==> config.mk <==
export PLATFORM = asap7
export DESIGN_NAME = instr_inv_queue
export DESIGN_NICKNAME = d
export VERILOG_FILES = /design/src/rtl/instr_inv_queue.sv
export SDC_FILE = /design/constraint.sdc
export NUM_CORES = 1
export LEC_CHECK = 0
export ABC_AREA = 0
export BUFFER_PORTS_ARGS = -buffer_cell BUFx3_ASAP7_75t_R
export CORE_MARGIN = 1
export CORE_UTILIZATION = 55
export CORNER = BC
export CTS_CLUSTER_SIZE = 40
export DETAILED_ROUTE_END_ITERATION = 10
export PLACE_DENSITY = 0.77
export SLEW_MARGIN = 20
export SYNTH_ARGS = -nofsm -noshare
export SYNTH_HDL_FRONTEND = slang
export SYNTH_SLANG_ARGS = --single-unit
==> constraint.sdc <==
# times in ps, capacitances in fF
create_clock -name clk -period 300 [get_ports clk]
set_input_delay 45 -clock clk [delete_from_list [all_inputs] [get_ports clk]]
set_output_delay 45 -clock clk [all_outputs]
set_load 2 [all_outputs]
==> src/rtl/instr_inv_queue.sv <==
// Line-invalidation queue for instruction-side consumers: snoops committed stores in the
// instruction range, coalesces repeats, drains line addresses, and falls back to invalidate-all on overflow.
module instr_inv_queue #(
   parameter int          DEPTH     = 4,
   parameter logic [31:0] ADDR_L    = 32'h80000000,
   parameter logic [31:0] ADDR_H    = 32'h8FFFFFFF,
   parameter int          LINE_W    = 4,
   localparam int         LINE_BITS = 2 + $clog2(LINE_W),
   localparam int         LW        = 32 - LINE_BITS
) (
   input  logic          clk,
   input  logic          rst_n,
   input  logic          snoop_valid,
   input  logic [31:0]   snoop_addr,
   output logic          inv_valid,
   output logic [LW-1:0] inv_line,
   input  logic          inv_ack,
   output logic          inv_all_valid,
   input  logic          inv_all_ack,
   input  logic          fence_req,
   output logic          fence_done,
   output logic [7:0]    status
);

   localparam int PW = (DEPTH > 1) ? $clog2(DEPTH) : 1;

   typedef enum logic {NORMAL, FLUSH_ALL} state_e;

   state_e        state_q, state_d;
   logic [LW-1:0] mem_q [DEPTH];
   logic [LW-1:0] last_q;
   logic [PW-1:0] rd_q, rd_d, wr_q, wr_d, enq_idx;
   logic [4:0]    cnt_q, cnt_d;
   logic          ovf_q, ovf_d, fpend_q, fpend_d, fdone_q, fdone_d;
   logic          in_rng, pop, enq, coal, pend;
   logic [LW-1:0] snoop_line;

   // Explicit wrap so non-power-of-2 depths go DEPTH-1 -> 0.
   function automatic logic [PW-1:0] ptr_inc(input logic [PW-1:0] p);
      return (p == PW'(DEPTH - 1)) ? '0 : p + PW'(1);
   endfunction

   assign snoop_line = snoop_addr[31:LINE_BITS];
   assign in_rng     = snoop_valid && (snoop_addr >= ADDR_L) && (snoop_addr <= ADDR_H);

   always_comb begin
      state_d = state_q;
      rd_d    = rd_q;
      wr_d    = wr_q;
      cnt_d   = cnt_q;
      ovf_d   = ovf_q;
      enq_idx = wr_q;
      pop     = 1'b0;
      enq     = 1'b0;
      coal    = 1'b0;
      case (state_q)
         NORMAL: begin
            pop = (cnt_q != 5'd0) && inv_ack;
            if (in_rng) begin
               coal = (cnt_q != 5'd0) && (snoop_line == last_q);
               if (!coal) begin
                  if ((cnt_q < 5'(DEPTH)) || pop) begin
                     enq = 1'b1;
                  end else begin
                     ovf_d   = 1'b1;
                     state_d = FLUSH_ALL;
                  end
               end
            end
            if (pop) rd_d = ptr_inc(rd_q);
            if (enq) wr_d = ptr_inc(wr_q);
            if (enq && !pop)      cnt_d = cnt_q + 5'd1;
            else if (!enq && pop) cnt_d = cnt_q - 5'd1;
         end
         FLUSH_ALL: begin
            // The invalidate-all covers everything queued; a snoop in the ack cycle starts a fresh queue.
            if (inv_all_ack) begin
               state_d = NORMAL;
               ovf_d   = 1'b0;
               rd_d    = '0;
               enq_idx = '0;
               enq     = in_rng;
               wr_d    = in_rng ? ptr_inc('0) : '0;
               cnt_d   = {4'd0, in_rng};
            end
         end
         default: state_d = NORMAL;
      endcase
      pend    = fpend_q || fence_req;
      fdone_d = pend && (state_d == NORMAL) && (cnt_d == 5'd0);
      fpend_d = pend && !fdone_d;
   end

   always_ff @(posedge clk or negedge rst_n) begin
      if (!rst_n) begin
         state_q <= NORMAL;
         rd_q    <= '0;
         wr_q    <= '0;
         cnt_q   <= '0;
         ovf_q   <= 1'b0;
         fpend_q <= 1'b0;
         fdone_q <= 1'b0;
      end else begin
         state_q <= state_d;
         rd_q    <= rd_d;
         wr_q    <= wr_d;
         cnt_q   <= cnt_d;
         ovf_q   <= ovf_d;
         fpend_q <= fpend_d;
         fdone_q <= fdone_d;
      end
   end

   // Payload storage needs no reset; last_q is only consulted while the queue is non-empty.
   always_ff @(posedge clk) begin
      if (enq) begin
         mem_q[enq_idx] <= snoop_line;
         last_q         <= snoop_line;
      end
   end

   assign inv_valid     = (state_q == NORMAL) && (cnt_q != 5'd0);
   assign inv_line      = mem_q[rd_q];
   assign inv_all_valid = (state_q == FLUSH_ALL);
   assign fence_done    = fdone_q;
   assign status        = {ovf_q, fpend_q, 1'b0, cnt_q};

endmodule
==> asap7_excerpts/config.mk <==
# From asap7/config.mk (excerpt)
# The design's config.mk overrides what is set with ?=.
export DONT_USE_CELLS          = *x1p*_ASAP7* *xp*_ASAP7*
export DONT_USE_CELLS          += SDF* ICG*
export IO_PLACER_H             ?= M4
export IO_PLACER_V             ?= M5
export MIN_ROUTING_LAYER       ?= M2
export MIN_CLK_ROUTING_LAYER   ?= M4
export MAX_ROUTING_LAYER       ?= M7
==> asap7_excerpts/tech.lef <==
# From asap7/lef/asap7_tech_1x_201209.lef (excerpt)
LAYER M2
  TYPE ROUTING ;
  DIRECTION HORIZONTAL ;
  WIDTH 0.018 ;
  PITCH 0.045 0.036 ;
END M2
LAYER M3
  TYPE ROUTING ;
  DIRECTION VERTICAL ;
  PITCH 0.036 ;
  WIDTH 0.018 ;
END M3
LAYER M4
  TYPE ROUTING ;
  DIRECTION HORIZONTAL ;
  PITCH 0.048 ;
  WIDTH 0.024 ;
END M4
LAYER M5
  TYPE ROUTING ;
  DIRECTION VERTICAL ;
  PITCH 0.048 ;
  WIDTH 0.024 ;
END M5
LAYER M6
  TYPE ROUTING ;
  DIRECTION HORIZONTAL ;
  PITCH 0.064 ;
  WIDTH 0.032 ;
END M6
LAYER M7
  TYPE ROUTING ;
  DIRECTION VERTICAL ;
  PITCH 0.064 ;
  WIDTH 0.032 ;
  TYPE ROUTING ;
  DIRECTION VERTICAL ;
END M7
# From asap7/lef/asap7sc7p5t_28_R_1x_220121a.lef (excerpt)
SITE asap7sc7p5t
  CLASS CORE ;
  SIZE 0.054 BY 0.270 ;
END asap7sc7p5t
==> asap7_excerpts/setRC.tcl <==
# From asap7/setRC.tcl (excerpt)
# kohm/um and fF/um, for estimates until the routed wires are extracted.
set_layer_rc -layer M2 -resistance 4.62311E-02 -capacitance 1.84542E-01
set_layer_rc -layer M3 -resistance 3.63251E-02 -capacitance 1.53955E-01
set_layer_rc -layer M4 -resistance 2.03083E-02 -capacitance 1.89434E-01
set_layer_rc -layer M5 -resistance 1.93005E-02 -capacitance 1.71593E-01
set_layer_rc -layer M6 -resistance 1.18619E-02 -capacitance 1.76146E-01
set_layer_rc -layer M7 -resistance 1.25311E-02 -capacitance 1.47030E-01
set_wire_rc -signal -resistance 3.23151E-02 -capacitance 1.73323E-01
set_wire_rc -clock -resistance 5.13971E-02 -capacitance 1.44549E-01
==> asap7_excerpts/cells.lib <==
/* Parts of the Liberty data used for synthesis and timing (excerpt, values as in the source). It
   holds, for a selection of cell families, the type with the most instances after synthesis (run
   1). Some cells of the worst setup path after synthesis (run 1) are included. Delay tables are
   given for some arcs of that path, cut to the rows and columns near its slews and loads. Where
   several tables fit an arc's edges, the slowest sets its delay; tables that set no delay on this
   path are left out. Further tables are examples, with their first few index points only. Units and
   nominal conditions, the same in each file, are given once. Everything else is left out. */
/* asap7/lib/NLDM/asap7sc7p5t_AO_RVT_FF_nldm_211120.lib.gz */
library (asap7sc7p5t_AO_RVT_FF_nldm_211120) {
  delay_model : table_lookup;
  capacitive_load_unit (1,ff);
  leakage_power_unit : "1pW";
  time_unit : "1ps";
  voltage_unit : "1V";
  nom_temperature : 0;
  nom_voltage : 0.77;
  operating_conditions (PVT_0P77V_0C) {
    process : 1;
    temperature : 0;
    voltage : 0.77;
  }
  lu_table_template (delay_template_7x7_x1) {
    variable_1 : input_net_transition;
    variable_2 : total_output_net_capacitance;
  }
  cell (AO21x1_ASAP7_75t_R) {
    area : 0.08748;
    leakage_power () {
      value : 82.0151;
    }
    pin (Y) {
      direction : output;
      function : "(A1 * A2) + (B)";
    }
    pin (A1) {
      direction : input;
      capacitance : 0.620008;
    }
    pin (A2) {
      direction : input;
      capacitance : 0.634173;
    }
    pin (B) {
      direction : input;
      capacitance : 0.634463;
    }
  }
  cell (AO32x1_ASAP7_75t_R) {
    area : 0.11664;
    pin (Y) {
      direction : output;
      function : "(A1 * A2 * A3) + (B1 * B2)";
      timing () {
        related_pin : "A3";
        timing_sense : positive_unate;
        timing_type : combinational;
        when : "(A1 * A2 * B1 * !B2)";
        cell_fall (delay_template_7x7_x1) {
          index_1 ("5, 10, 20");
          index_2 ("0.72, 1.44");
          values ( \
            "21.8081, 24.2785", \
            "22.9858, 25.4616", \
            "25.3954, 27.8719" \
          );
        }
      }
    }
    pin (A1) {
      direction : input;
      capacitance : 0.555933;
    }
    pin (A2) {
      direction : input;
      capacitance : 0.469737;
    }
    pin (A3) {
      direction : input;
      capacitance : 0.517448;
    }
    pin (B1) {
      direction : input;
      capacitance : 0.485909;
    }
    pin (B2) {
      direction : input;
      capacitance : 0.443089;
    }
  }
}
/* asap7/lib/NLDM/asap7sc7p5t_INVBUF_RVT_FF_nldm_220122.lib.gz */
library (asap7sc7p5t_INVBUF_RVT_FF_nldm_211120) {
  lu_table_template (delay_template_7x7_x1) {
    variable_1 : input_net_transition;
    variable_2 : total_output_net_capacitance;
  }
  cell (BUFx2_ASAP7_75t_R) {
    area : 0.0729;
    pin (Y) {
      direction : output;
      function : "A";
      timing () {
        related_pin : "A";
        timing_sense : positive_unate;
        timing_type : combinational;
        cell_rise (delay_template_7x7_x1) {
          index_1 ("10, 20, 40, 80");
          index_2 ("5.76, 11.52");
          values ( \
            "20.7855, 28.5441", \
            "23.4934, 31.2509", \
            "27.2907, 35.1222", \
            "32.3042, 40.0777" \
          );
        }
      }
    }
    pin (A) {
      direction : input;
      capacitance : 0.577042;
    }
  }
  cell (INVx1_ASAP7_75t_R) {
    area : 0.04374;
    leakage_power () {
      value : 32.6162;
    }
    pin (Y) {
      direction : output;
      function : "!A";
      timing () {
        related_pin : "A";
        timing_sense : negative_unate;
        timing_type : combinational;
        cell_rise (delay_template_7x7_x1) {
          index_1 ("10, 20");
          index_2 ("1.44, 2.88, 5.76, 11.52");
          values ( \
            "8.77241, 12.5882, 20.1878, 35.2695", \
            "11.5546, 16.0743, 23.6779, 38.7117" \
          );
        }
      }
    }
    pin (A) {
      direction : input;
      capacitance : 0.683716;
    }
  }
}
/* asap7/lib/NLDM/asap7sc7p5t_SIMPLE_RVT_FF_nldm_211120.lib.gz */
library (asap7sc7p5t_SIMPLE_RVT_FF_nldm_250407) {
  lu_table_template (delay_template_7x7) {
    variable_1 : input_net_transition;
    variable_2 : total_output_net_capacitance;
  }
  cell (AND3x1_ASAP7_75t_R) {
    area : 0.08748;
    pin (Y) {
      direction : output;
      function : "(A * B * C)";
      timing () {
        related_pin : "B";
        timing_sense : positive_unate;
        timing_type : combinational;
        cell_fall (delay_template_7x7) {
          index_1 ("10, 20, 40, 80");
          index_2 ("1.44, 2.88, 5.76");
          values ( \
            "14.4225, 17.9346, 24.6822", \
            "17.1399, 20.6945, 27.4595", \
            "20.8739, 24.4796, 31.3095", \
            "25.9827, 29.6995, 36.5348" \
          );
        }
      }
    }
    pin (A) {
      direction : input;
      capacitance : 0.653322;
    }
    pin (B) {
      direction : input;
      capacitance : 0.612447;
    }
    pin (C) {
      direction : input;
      capacitance : 0.645417;
    }
  }
  cell (NAND2x1_ASAP7_75t_R) {
    area : 0.08748;
    cell_leakage_power : 73.0228;
    leakage_power () {
      value : 73.0228;
    }
    pin (Y) {
      direction : output;
      function : "(!A) + (!B)";
    }
    pin (A) {
      direction : input;
      capacitance : 1.07898;
    }
    pin (B) {
      direction : input;
      capacitance : 1.08055;
    }
  }
  cell (OR4x1_ASAP7_75t_R) {
    area : 0.10206;
    pin (Y) {
      direction : output;
      function : "(A) + (B) + (C) + (D)";
      timing () {
        related_pin : "A";
        timing_sense : positive_unate;
        timing_type : combinational;
        cell_fall (delay_template_7x7) {
          index_1 ("5, 10, 20, 40");
          index_2 ("0.72, 1.44, 2.88");
          values ( \
            "21.6998, 24.5747, 29.284", \
            "22.7491, 25.6279, 30.3266", \
            "25.4538, 28.3186, 33.0125", \
            "30.3312, 33.297, 38.0753" \
          );
        }
      }
    }
    pin (A) {
      direction : input;
      capacitance : 0.65693;
    }
    pin (B) {
      direction : input;
      capacitance : 0.613645;
    }
    pin (C) {
      direction : input;
      capacitance : 0.612334;
    }
    pin (D) {
      direction : input;
      capacitance : 0.630443;
    }
  }
}
/* asap7/lib/NLDM/asap7sc7p5t_SEQ_RVT_FF_nldm_220123.lib */
library (asap7sc7p5t_SEQ_RVT_FF_nldm_220123) {
  lu_table_template (delay_template_7x7) {
    variable_1 : input_net_transition;
    variable_2 : total_output_net_capacitance;
  }
  power_lut_template (passive_power_template_7x1) {
    variable_1 : input_transition_time;
  }
  cell (DFFASRHQNx1_ASAP7_75t_R) {
    area : 0.37908;
    pin (QN) {
      direction : output;
      function : "IQN";
      timing () {
        related_pin : "CLK";
        timing_sense : non_unate;
        timing_type : rising_edge;
        cell_fall (delay_template_7x7) {
          index_1 ("5, 10");
          index_2 ("1.44, 2.88, 5.76");
          values ( \
            "40.4407, 46.7566, 56.3899", \
            "41.9779, 48.2945, 57.9249" \
          );
        }
      }
    }
    pin (CLK) {
      direction : input;
      capacitance : 0.503152;
    }
    pin (D) {
      direction : input;
      capacitance : 0.623429;
    }
    pin (RESETN) {
      direction : input;
      capacitance : 0.802909;
    }
    pin (SETN) {
      direction : input;
      capacitance : 1.16446;
    }
    ff (IQN,IQNN) {
      clear : "!SETN";
      clocked_on : "CLK";
      next_state : "!D";
      preset : "!RESETN";
    }
  }
  cell (DFFHQNx1_ASAP7_75t_R) {
    area : 0.2916;
    leakage_power () {
      value : 150.698;
    }
    pin (QN) {
      direction : output;
      function : "IQN";
    }
    pin (CLK) {
      direction : input;
      capacitance : 0.52201;
      internal_power () {
        when : "(!D * !QN)";
        fall_power (passive_power_template_7x1) {
          index_1 ("5, 10");
          values ( \
            "0.729938, 0.724046" \
          );
        }
      }
    }
    pin (D) {
      direction : input;
      capacitance : 0.62135;
    }
    ff (IQN,IQNN) {
      clocked_on : "CLK";
      next_state : "!D";
    }
  }
}
; Yosys cells after proc, flatten, opt, wreduce, memory -nomap -nowiden
; Memories as Yosys holds them, arrays and structs flattened.
; Cells that the tools add are included.
; W data, S select, Z words.
[word_totals]
regBits = 41
ram_bits = 112
inputBits = 38
out_inout_bits = 39
word_cells = 80
mem_count = 1
[mem_list]
columns = name, depth, word_bits, read_ports, rd_ports_with_merged_regs, wr, line_no
row1 = mem_q, 4, 28, 1, 0, 1, 30  ; logic [LW-1:0] mem_q [DEPTH];
[classes]
n_addsub = 4
magnitude_cmp = 3
n_eq_ne = 9
muxes = 33
n_bitwise = 2
n_reduce_logical = 20
[ops]
columns = op, count
row1 = $ge A32 B32 Y1 const B, 1
row2 = $le A32 B32 Y1 const B, 1
row3 = $eq A28 B28 Y1, 1
row4 = $mux W1, 16
row5 = $mux W2, 8
row6 = $mux W5, 3
row7 = $ne A2 B2 Y1 const B, 6
row8 = $logic_and A1 B1 Y1, 10
row9 = $pmux W5 S2, 1
row10 = $pmux W2 S2, 2
row11 = $pmux W1 S2, 3
row12 = $add A5 B1 Y5 const B, 1
row13 = $logic_not A5 Y1, 1
row14 = $lt A5 B3 Y1 const B, 1
row15 = $reduce_bool A5 Y1, 1
row16 = $sub A5 B1 Y5 const B, 1
row17 = $add A2 B1 Y2 const B, 2
row18 = $eq A2 B2 Y1 const B, 2
row19 = $reduce_and A2 Y1, 2
row20 = $reduce_and A4 Y1, 1
row21 = $logic_not A1 Y1, 3
row22 = $logic_or A1 B1 Y1, 2
row23 = $not A1 Y1, 2

; Logic depth before layout (Yosys ltp)
; Gate-level depths: netlist (run 1).
[depth]
word_depth = 16
ltp_mapped = 11
ltp_nobuf = 8

; Worst setup path after synthesis (run 1)
; OpenSTA, ideal clock, no wires.
[synth_timing]
path_kind = register -> register
start = register cnt_q[2]
end = memory mem_q[0][10] (netlist name)
setup_ps = 15.2
t_arrival_ps = 263.6
required_ps = 284.8
slack_ps = 21.3
path_stages_with_launch = 11
path_buffers = 2
period_less_slack_ps = 278.7
cell_sequence = DFFASRHQNx1 AND3x1 AND3x1 OR4x1 OR4x1 AO32x1 BUFx2 AND2x2 INVx1 BUFx2 AO21x1
[synth_between]
elab_chain_cells = 10
elab_cells_between_ends = 12
classes_between = order compare: 1 / mux: 7 / reduce/logical: 4
[synth_lines]
columns = element, line_no
row1 = start: declaration, 33  ; logic [4:0] cnt_q, cnt_d;
row2 = start signal: assignment, 107  ; cnt_q <= cnt_d;
row3 = "parallel branches: the longest is 4 deep, another holds $lt A5 B3 Y1", n/a
row4 = $mux W1 *, 61  ; if (!coal) begin
row5 = $mux W1 *, 59  ; if (in_rng) begin
row6 = $mux W1 *, 56  ; case (state_q)
row7 = $pmux W1 S2 *, 56
row8 = $mux W1 *, 116  ; if (enq) begin
row9 = $mux W1 (implied by the code) *, 117  ; mem_q[enq_idx] <= snoop_line;
row10 = end: declaration, 30
; Every way passes the cells marked *. The select of a mux whose other input is x is not followed.

; Final worst setup path (run 1)
[layout_timing]
start = register rd_q[0]
end = output port inv_line[16]
[layout_between]
elab_chain_cells = 1
[layout_lines]
columns = element, line_no
row1 = start: declaration, 32  ; logic [PW-1:0] rd_q, rd_d, wr_q, wr_d, enq_idx;
row2 = start signal: assignment, 105  ; rd_q <= rd_d;
row3 = $mem_v2 Z4 W28, n/a
row4 = end: declaration, 16  ; output logic [LW-1:0] inv_line,
; No other way between the ends.

; The excerpt's cells in the synthesized netlist (run 1)
[synth_cells_by_type]
columns = cell_type, count, total_area_um2
row1 = DFFHQNx1, 140, 40.824
row2 = AO21x1, 113, 9.885
row3 = NAND2x1, 108, 9.448
row4 = INVx1, 76, 3.324
row5 = BUFx2, 57, 4.155
row6 = AND3x1, 27, 2.362
row7 = DFFASRHQNx1, 13, 4.928
row8 = OR4x1, 10, 1.021
row9 = AO32x1, 1, 0.117
row10 = types not in the excerpt (24), 247, 27.177
row11 = all cells, 792, 103.241

; Worst setup path after synthesis (run 1), arc by arc
; OpenSTA, ideal clock, no wires.
[synth_path_start]
path_kind = register -> register
launch_clock_arrival_ps = 0.0
[synth_path_arcs]
columns = cell_type, pins, edges, input_slew_ps, fanout, load_cap_fF, cell_delay_ps, out_arrival_ps
row1 = DFFASRHQNx1, CLK->QN, rise->fall, 0.0, 6, 4.11, 49.3, 49.3
row2 = AND3x1, B->Y, fall->fall, 32.7, 3, 2.38, 21.9, 71.2
row3 = AND3x1, C->Y, fall->fall, 14.3, 4, 3.51, 21.3, 92.5
row4 = OR4x1, A->Y, fall->fall, 19.7, 1, 0.66, 25.1, 117.6
row5 = OR4x1, A->Y, fall->fall, 9.6, 2, 1.84, 26.9, 144.5
row6 = AO32x1, A3->Y, fall->fall, 15.7, 1, 0.58, 23.9, 168.3
row7 = BUFx2, A->Y, fall->fall, 8.1, 6, 3.44, 17.4, 185.7
row8 = AND2x2, A->Y, fall->fall, 11.8, 4, 3.99, 20.8, 206.5
row9 = INVx1, A->Y, fall->rise, 13.7, 6, 3.69, 16.0, 222.5
row10 = BUFx2, A->Y, rise->rise, 24.6, 10, 6.34, 25.1, 247.7
row11 = AO21x1, A2->Y, rise->rise, 22.0, 1, 0.62, 15.9, 263.6
[synth_capture]
t_arrival_ps = 263.6
required_ps = 284.8
slack_ps = 21.3

==> metrics.md, run 1 <==
| Metric | Value |
|---|---|
| # rows | 50 |
| RSZ-0062 raised after global routing | no |
| Final setup vio count | 0 |
| Hold/Removal Path Class | in -> reg |
| Tcrit/Tclk final | 0.9701 |
| Vias in the first global route | 6521 |
| Fill cell count | 892 |
| Final #Nets | 921 |
| Final Max Slew Viols | 0 |
| Worst Hold End | mem_q[1][8] |
| Clock-pin transition on the worst setup and hold timing paths | 12 ps |
| Sequential-to-total area share from yosys stat | 0.4432 |
| Worst Tran Pin Value | 134.5 ps |
| Synth Warn # | 1 |
| Wire per inst | 1.906 um |
| Synth Flop Type | DFFHQNx1 |
| GPL Wtd Cong | 0.5408 |
| Number of CTS-inserted buffers | 17 |
| Root buffer selected by CTS | BUFx4 |
| Setup TNS | 0 ps |
| Cell Area, Placed | 111.4 um^2 |
| Die Wd | 15.70 um |
| Post-synthesis cell type count | 33 |
| M4 Wirelength | 167 um |
| Worst-case reg-to-reg path depth | 9 |
| Proportion of layout cells with a drive suffix above 1 | 0.3259 |
| Ports | 77 |
| Starting DRC count in detailed routing | 173 |
| Multi-input gate area | 49.79 um^2 |
| Total number of vias | 6930 |
| Die H | 15.70 um |
| Storage element area | 45.75 um^2 |
| Place WS | 2.967 ps |
| Pin count of the biggest net entering global routing | 78 |
| Outcome | complete, no violations |
| Peak supply drop | 0.009134 V |
| CTS H-tree lvls | 4 |
| Die area | 246.5 um^2 |
| R2R Path End | fpend_q |
| Global-route wire length before repair | 3.078 mm |
| Nature of the critical path endpoint | primary output |
| Avg Cell Area, Syn | 0.1304 um^2 |
| Detail Route Antenna Nets | 0 |
| Initial core utilization | 0.5598 |
| Hold Crit Depth | 2 |
| Port bufs | 71 |
| Wl on M2 | 704 um |
| Mapped cell area | 103.2 um^2 |
| Share of synthesized flip-flops with an asynchronous set or reset | 0.08497 |
| Leak | 77.49 nW |
| Worst min-delay path startpoint | snoop_addr[12] |
| Cells after Synth | 792 |
| GR Overflow Total | 0 |
| CORE AREA | 184.4 um^2 |
| Critical R2R Launch | last_q[21] |
| M3 wire len | 978 um |
| CP required | 255 ps |
| CP arrival | 246 ps |
| TritonCTS Sinks | 153 |
| Clk_skew | 4.608 ps |
| Synth Register Bits | 153 |
| Max-Cap Viols | 0 |
| Skew-Pair Late Insertion Delay | 64 ps |
| Worst setup SP type | flip-flop |
| Power Density | 32860 mW/mm^2 |
| Flop-to-flop setup slack | 12 ps |
| Hold Fails Final Rpt | 0 |
| Worst-case clock buffer depth | 2 |
| Tot GR Track Use | 0.09647 |
| Final WS setup | 8.983 ps |
| Max Fclk | 3436 MHz |
| Via/cell ratio | 6.958 |
| Final worst path period need | 291.0 ps |
| Critical path class | reg -> out |
| Post-route cell area | 119.4 um^2 |
| Post-DP HPWL | 1.284 mm |
| Pre-antenna DRT Iters | 4 |
| Final wirelength | 1.898 mm |
| Total inserted antenna cells | 0 |
| Max_slew headroom | 0.5798 |
| CP Max Fanout | 59 |
| Area delta synth->final | 15.61% |
| Residual DRC count | 0 |
| CTS tree | built |
[Yosys cell counts (2+ instances only)]
cell type,n,area (um^2)
AND2x2,12,1.050
AND3x1,27,2.362
AND4x1,5,0.5103
AO211x2,2,0.4666
AO21x1,113,9.885
AOI21x1,5,0.5832
BUFx2,57,4.155
DFFASRHQNx1,13,4.928
DFFHQNx1,140,40.82
INVx1,76,3.324
NAND2x1,108,9.448
NOR2x1,68,5.949
OA211x2,32,3.732
OA21x2,74,7.552
OR3x1,4,0.3499
OR4x1,10,1.021
OR5x1,2,0.2333
XNOR2x1,15,2.624
XNOR2x2,15,2.406
[registers in the layout, summed over array words and instances, names as in the netlist]
register and cells:
rd_q 2, ovf_q 1, last_q 28, fence_done 1, inv_all_valid 1, cnt_q 5, fpend_q 1, wr_q 2
mem_q 112
[layout by cell type (no fill, tap or decap), drive strengths merged, types with 12 or more instances in the layout]
cell / count
NAND2: 108
AND2: 12
AND3: 27
DFFASRHQN: 13
DFFHQN: 140
BUF: 145
INV: 81
XNOR2: 30
NOR2: 68
AO21: 113
TIEHI: 13
OA211: 32
OA21: 74
[worst max path at each step]
| stage | start | end | slack, ps | depth (start not counted) |
|---|---|---|---|---|
| after floorplan | cnt_q[2] | mem_q[0][10] | 21 | 10 |
| after global placement | snoop_addr[22] | mem_q[0][8] | 3 | 10 |
| after detailed placement | snoop_addr[22] | mem_q[0][13] | 3 | 10 |
| after CTS | rd_q[1] | inv_line[25] | 0.2 | 4 |
| after global routing | rd_q[0] | inv_line[16] | 7 | 5 |
| final | rd_q[0] | inv_line[16] | 9 | 5 |
[cells by family after synthesis]
kind of cell    after synthesis  share of synthesized area
compound gates              233                     0.2258
xor+xnor                     31                    0.05028
buf+inv                     134                    0.07386
flops                       153                     0.4432
other cells                   2                  0.0008473
simple gates                239                     0.2060
[critical path: stages (launching register included)]
cell and delay [ps]:
DFFASRHQNx1 48, BUFx6f 25, NAND2x1 10, OA211x2 29
AO21x1 17, BUFx3 14
[per-layer routing]
layer | GRT usage | up-vias | part of all wire
M4 | 0.03062 | 61 | 0.088
M6 | 0 | 0 | 0
M2 | 0.2116 | 3766 | 0.37
M5 | 0.02550 | 0 | 0.025
M3 | 0.2006 | 359 | 0.52
M1 | - | 2744 | -
M7 | 0 | - | 0
[final cells by class]
type,count,area share
inverter,76,0.02797
tap,100,0.02443
tie,14,0.005131
timing repair buffer,118,0.09040
clock inverter,5,0.003543
clock buffer,27,0.04801
multi-input combinational,503,0.4172
sequential,153,0.3833
[through the flow]
stage,hold WS (ps),instances,util,power (mW)
floorplan,28.10,804,-,2.763
global route,0.03173,996,0.6471,4.035
finish,3.313,996,0.6471,3.922
detailed placement,34.35,940,0.6042,3.084
global placement,34.03,940,0.6042,3.058
CTS,0.1105,982,0.6415,3.926
[repair_timing]
action,CTS,global route
hold endpoints to repair,29,42
setup buffers,0,0
hold buffers,10,14
resized for setup,0,1
setup endpoints to repair,0,28
[where the power goes]
part | internal (mW) | switching, mW
clock | 0.542 | 0.309
combinational | 0.903 | 0.692
sequential | 1.26 | 0.216
Power figures use the tool's default switching activity.
==> inputs of run 2 (changes only) <==
Settings changed: ABC_AREA 0 to 1, PLACE_DENSITY 0.77 to 0.76.
==> run 2 against run 1 <==
Effect of this change: synthesized cell count is 5.8% higher; sequential power hardly changed; fmax is 0.25% higher; routed wire length is 2.4% higher; utilization is 2.1 points lower; register-to-register slack better by 4 ps; via count is 0.74% higher; critical path type unchanged; largest cell class unchanged; highest routed layer unchanged.
==> metrics.md, run 2 <==
| Metric | Value |
|---|---|
| CTS tree | built |
| Final worst path period need | 290.3 ps |
| Area contributors post-synth | DFFHQNx1 37%, NAND2x1 13%, AO21x1 11% |
| Setup TNS | 0 ps |
| Max reg flops | 112 |
| Outcome | complete, no violations |
| Hold Fails Final Rpt | 0 |
| Share of synthesized flip-flops with an asynchronous set or reset | 0.08497 |
| Post-synthesis cell type count | 28 |
| Total inserted antenna cells | 0 |
| CP required | 255 ps |
| Peak supply drop | 0.006838 V |
| Area delta synth->final | 11.72% |
| Most frequent cell after synthesis | NAND2x1 |
| Worst Tran Pin Value | 114.5 ps |
| Ports | 77 |
| Nature of the critical path endpoint | primary output |
| Fill cell count | 1010 |
| Clock-pin transition on the worst setup and hold timing paths | 11 ps |
| Residual DRC count | 0 |
| Cells after Synth | 838 |
| CP Max Fanout | 48 |
| TritonCTS Sinks | 153 |
| Via/cell ratio | 6.844 |
| Global-route wire length before repair | 3.192 mm |
| Avg Cell Area, Syn | 0.1334 um^2 |
| Clk_skew | 4.369 ps |
| Proportion of layout cells with a drive suffix above 1 | 0.2740 |
| Multi-input gate area | 58.96 um^2 |
| Non-filler cells in the finished layout | 1020 |
| Commonest cells post-synth | 168 x NAND2x1, 141 x AO21x1, 140 x DFFHQNx1 |
| Vias in the first global route | 6780 |
| GR Overflow Total | 0 |
| Die Wd | 16.26 um |
| Storage element area | 45.75 um^2 |
| Adder-Cell Fraction of Synth Area | 0 |
| GPL Wtd Cong | 0.5503 |
| Wire per inst | 1.905 um |
| Tcrit/Tclk final | 0.9676 |
| Final Max Slew Viols | 0 |
| Max Fclk | 3445 MHz |
| Max_slew headroom | 0.6423 |
| Worst setup SP type | flip-flop |
| RSZ-0062 raised after global routing | no |
| Detail Route Antenna Nets | 0 |
| Pre-antenna DRT Iters | 4 |
| CTS H-tree lvls | 4 |
| Post-DP HPWL | 1.377 mm |
| Root buffer selected by CTS | BUFx4 |
| Final wirelength | 1.943 mm |
| CP arrival | 245 ps |
| Mapped cell area | 111.8 um^2 |
| Pin count of the biggest net entering global routing | 58 |
| Placed Cells | 978 |
| Most frequent cells in the layout | 166 x NAND2x1, 140 x AO21x1, 140 x DFFHQNx1, 87 x BUFx3, 72 x NOR2x1 |
| Skew-Pair Late Insertion Delay | 62 ps |
| Max-Cap Viols | 0 |
| Die area | 264.3 um^2 |
| Final setup vio count | 0 |
| Fraction of the mapped netlist area in simple logic gates | 0.2186 |
| Final #Nets | 941 |
| Critical path class | reg -> out |
| Most common cell after layout, fill and taps aside | NAND2x1 |
| Power Density | 31620 mW/mm^2 |
| Main combinational cell family by area after synthesis | compound AO/OA/AOI/OAI gates |
| Compound-Gate Fraction of Synth Area | 0.2359 |
| Most flop-heavy register | mem_q |
| Synth Warn # | 1 |
| Largest registers | mem_q (112), last_q (28), cnt_q (5) |
| Port bufs | 71 |
| # rows | 52 |
| Xor/xnor share of the synthesized area | 0.07173 |
| Number of CTS-inserted buffers | 17 |
| Worst-case clock buffer depth | 2 |
| Starting DRC count in detailed routing | 105 |
| Initial core utilization | 0.5607 |
| Synth Register Bits | 153 |
| Leak | 81.97 nW |
| Total number of vias | 6981 |
| Sequential-to-total area share from yosys stat | 0.4092 |
| CORE AREA | 199.4 um^2 |
| Hold/Removal Path Class | in -> reg |
| Yosys top cell area share | 0.3652 |
| Area leader, netlist | DFFHQNx1 |
| Tot GR Track Use | 0.09295 |
| Synth Flop Type | DFFHQNx1 |
| Die H | 16.26 um |
run 2: path summary, 6_finish.rpt:
path	startpoint	to	slack [ps]	cells after the start
max	rd_q[0]	inv_line[27]	10	6
min	snoop_addr[20]	mem_q[1][16]	4	3
max reg2reg	cnt_q[3]	mem_q[1][8]	16	14
min reg2reg	mem_q[2][24]	mem_q[2][24]	34	1
max in group asynchronous	rst_n	wr_q[0]	276	3
min in group asynchronous	rst_n	cnt_q[0]	9	3
run 2: logic make-up after synthesis:
family                 after synthesis
AO/OA/AOI/OAI                      267
XOR/XNOR                            50
buffers and inverters               99
flip-flops                         153
other                                2
AND/OR/NAND/NOR                    267
run 2: worst max-delay path, cell delays in order, from the launching register on:
cell	delay, ps
DFFASRHQNx1	45
INVx2	19
BUFx6f	26
AO21x1	28
AO21x1	18
NAND2x1	10
BUFx3	15
run 2: power breakdown:
part | switching (mW) | internal [mW]
clock | 0.291 | 0.489
sequential | 0.231 | 1.26
combinational | 0.769 | 0.909
total | 1.29 | 2.66
run 2: timing repair:
item                                   4_1_cts  5_1_grt
endpoints found under the hold margin       14       14
setup buffers                                0        2
resized for setup                            0        1
setup endpoints to repair                    0       18
hold buffers                                 3        5
run 2: layer usage:
layer	wire, um	global-route usage
M7	0	0
M6	0	0
M5	49	0.02472
M4	175	0.02887
M3	962	0.1888
M2	755	0.2099
run 2: stage by stage:
stage	utilization	instance area (um^2)	hold WS [ps]	worst slack, ps	total power, mW
after floorplan	-	112.3	28.10	12.58	2.908
after detailed placement	0.5946	118.6	33.81	9.633	3.192
after CTS	0.6236	124.4	0.08783	2.019	3.959
after global placement	0.5946	118.6	33.29	15.43	3.163
after global routing	0.6264	124.9	0.1579	3.935	4.073
final	0.6264	124.9	3.696	9.708	3.949
run 2: cell type report:
class / instances / area share
clock buffers: 28 / 0.04226
repair buffers: 103 / 0.07727
tie cells: 14 / 0.004903
flip-flops and latches: 153 / 0.3663
inverters: 30 / 0.01062
multi-input cells: 584 / 0.4720
clock inverters: 4 / 0.002335
well taps: 104 / 0.02428
==> inputs of run 3 (changes only) <==
Settings changed: GPL_TIMING_DRIVEN set to 0.
==> run 3 against run 2 <==
Effect of this change: total power increased by 2.5%; clock-buffer cell count decreased by 1; sequential share of layout area decreased by 0.52 points; register-to-register slack got worse by 5 ps; worst setup slack improved by 1.8 ps; worst hold slack got worse by 0.81 ps; fmax increased by 0.63%; critical endpoint is now mem_q[0][14]; cell count increased by 2.5%; critical path depth increased by 9; largest power group unchanged.
==> metrics.md, run 3 (synthesis results as in run 2) <==
| Metric | Value |
|---|---|
| Vias in the first global route | 6701 |
| Worst setup SP type | flip-flop |
| Gate power share | 0.423 |
| Outcome | complete, no violations |
| Pin count of the biggest net entering global routing | 17 |
| Max Fclk | 3467 MHz |
| TritonCTS Sinks | 153 |
| CP Max Fanout | 10 |
| CTS H-tree lvls | 4 |
| Critical Path Max Stage Delay | 41 ps |
| Final wirelength | 2.097 mm |
| Clock power share | 0.211 |
| Port bufs | 53 |
| Hold Fails Final Rpt | 0 |
| Sequential share of power | 0.366 |
| Skew-Pair Late Insertion Delay | 63 ps |
| Global-route wire length before repair | 3.341 mm |
| Post-route cell area | 126.7 um^2 |
| Critical path class | reg -> reg |
| Residual DRC count | 0 |
| GPL Wtd Cong | 0.5574 |
| Max_slew headroom | 0.7520 |
| Crit-path cells | BUFx4f -> NAND2x2 -> NOR2x1 -> NAND2x1 -> NAND2x1 -> NOR2x1 -> NAND2x1 -> OAI21x1 -> NOR2x2 -> AO21x1 -> BUFx6f -> NAND2x1 -> BUFx3 -> BUFx4f -> OA21x2 |
| Post-DP HPWL | 1.556 mm |
| Max reg flops | 112 |
| Place WS | -17.29 ps |
| CP Buf/Inv Count | 4 |
| Die Wd | 16.26 um |
| Clk_skew | 4.548 ps |
| Most used cell, CP | NAND2x1 |
| Via/cell ratio | 6.883 |
| Area delta synth->final | 13.33% |
| Worst-case clock buffer depth | 2 |
| Psw | 1.320 mW |
| Clock-pin transition on the worst setup and hold timing paths | 13 ps |
| Most common cell after layout, fill and taps aside | NAND2x1 |
| Pre-antenna DRT Iters | 6 |
| Setup TNS | 0 ps |
| Max-Cap Viols | 0 |
| Critical-path top delay cell | DFFASRHQNx1 |
| Highest metal used | M6 |
| Hold/Removal Path Class | in -> reg |
| Most frequent cells in the layout | 168 x NAND2x1, 141 x AO21x1, 140 x DFFHQNx1, 72 x NOR2x1, 65 x BUFx3 |
| Leak | 83.38 nW |
| Largest registers | mem_q (112), last_q (28), cnt_q (5) |
| Cell Area, Placed | 120.0 um^2 |
| Int Power | 2.727 mW |
| RSZ-0062 raised after global routing | no |
| Final worst path period need | 288.5 ps |
| Total number of vias | 7200 |
| CP delay by family, top | simple AND/OR/NAND/NOR gates |
| # rows | 52 |
| Die area | 264.3 um^2 |
| Total inserted antenna cells | 0 |
| Root buffer selected by CTS | BUFx4 |
| Ports | 77 |
| Flop-to-flop setup slack | 12 ps |
| Fill cell count | 1074 |
| Peak supply drop | 0.008502 V |
| Initial core utilization | 0.5607 |
| Final WS setup | 11.53 ps |
| Final #Nets | 967 |
| Number of CTS-inserted buffers | 17 |
| CP required | 353 ps |
| Wire per inst | 2.005 um |
| Sw Share | 0.3262 |
| CORE AREA | 199.4 um^2 |
| Power Density | 31950 mW/mm^2 |
| Detail Route Antenna Nets | 0 |
| Worst Tran Pin Value | 79.36 ps |
| GR Overflow Total | 0 |
| Pwr Total | 4.048 mW |
| Die H | 16.26 um |
| Proportion of layout cells with a drive suffix above 1 | 0.2898 |
| CTS tree | built |
| Tot GR Track Use | 0.09946 |
| Wl on M2 | 867 um |
| Final Max Slew Viols | 0 |
| M4 Wirelength | 157 um |
| M3 wire len | 1.019 mm |
| CP arrival | 341 ps |
| Final setup vio count | 0 |
| Starting DRC count in detailed routing | 89 |
| Most flop-heavy register | mem_q |
| Nature of the critical path endpoint | flip-flop |
| Tcrit/Tclk final | 0.9616 |
==> run 3: cell types whose count changed in the layout (fill, tap and decap cells not counted) <==
cell / before / now
BUFx3: 87 / 65
AO21x1: 140 / 141
INVx5: 0 / 3
BUFx8: 3 / 0
BUFx4f: 0 / 5
BUFx2: 11 / 55
NAND2x2: 4 / 2
BUFx24: 1 / 2
INVx1: 29 / 30
INVx2: 1 / 0
INVx3: 4 / 2
AO21x2: 1 / 0
NAND2x1: 166 / 168
==> run 3: per-layer routing <==
layer	global-route usage	vias up
M4	0.02515	51
M3	0.2034	329
M7	0	-
M6	0	0
M2	0.2312	3935
M5	0.02302	2
M1	-	2883
==> run 3: power groups by stage <==
stage	Clock, mW	Sequential, mW	Combinational, mW
finish	0.852	1.48	1.71
global route	0.877	1.50	1.79
CTS	0.856	1.48	1.72
detailed placement	0	1.51	1.70
global placement	0	1.51	1.69
floorplan	0	1.50	1.41
==> run 3: final cells by class <==
class	count	area (um^2)	share of cell area
multi-input cells	584	58.83	0.4643
flip-flops and latches	153	45.75	0.3611
plain buffers	69	5.847	0.04615
clock buffers	27	5.672	0.04476
repair buffers	60	5.190	0.04097
well taps	104	3.033	0.02394
inverters	30	1.312	0.01036
tie cells	14	0.6124	0.004833
clock inverters	5	0.4520	0.003567
==> run 3: metrics by stage <==
stage / util / std cells / hold WS (ps)
final: 0.6354 / 1046 / 2.887
after CTS: 0.6349 / 1045 / 0.6087
after floorplan: - / 850 / 28.10
after detailed placement: 0.6018 / 1007 / 33.28
after global routing: 0.6354 / 1046 / 0.6394
after global placement: 0.6018 / 1007 / 33.40
==> run 3: worst reg2reg max path, stage by stage (launching register included) <==
cell	delay, ps
DFFASRHQNx1	41
BUFx4f	20
NAND2x2	13
NOR2x1	14
NAND2x1	14
NAND2x1	9
NOR2x1	9
NAND2x1	8
OAI21x1	15
NOR2x2	11
AO21x1	21
BUFx6f	16
NAND2x1	16
BUFx3	28
BUFx4f	26
OA21x2	18
==> run 3: final timing paths <==
check                                     from            to  cells past startpoint
worst max-delay path                  cnt_q[2]  mem_q[0][14]                     15
worst min-delay path            snoop_addr[21]    last_q[17]                      2
worst max register to register        cnt_q[2]  mem_q[0][14]                     15
worst min register to register    mem_q[1][27]  mem_q[1][27]                      1
max in group asynchronous                rst_n       wr_q[1]                      3
min in group asynchronous                rst_n       fpend_q                      3
==> run 3: timing repair <==
item | in CTS | in global routing
setup buffers | 3 | 0
setup endpoints to repair | 50 | 2
gates resized for setup | 0 | 1
hold endpoints to repair | 14 | 1
pin swaps | 1 | 0
hold buffers | 3 | 1
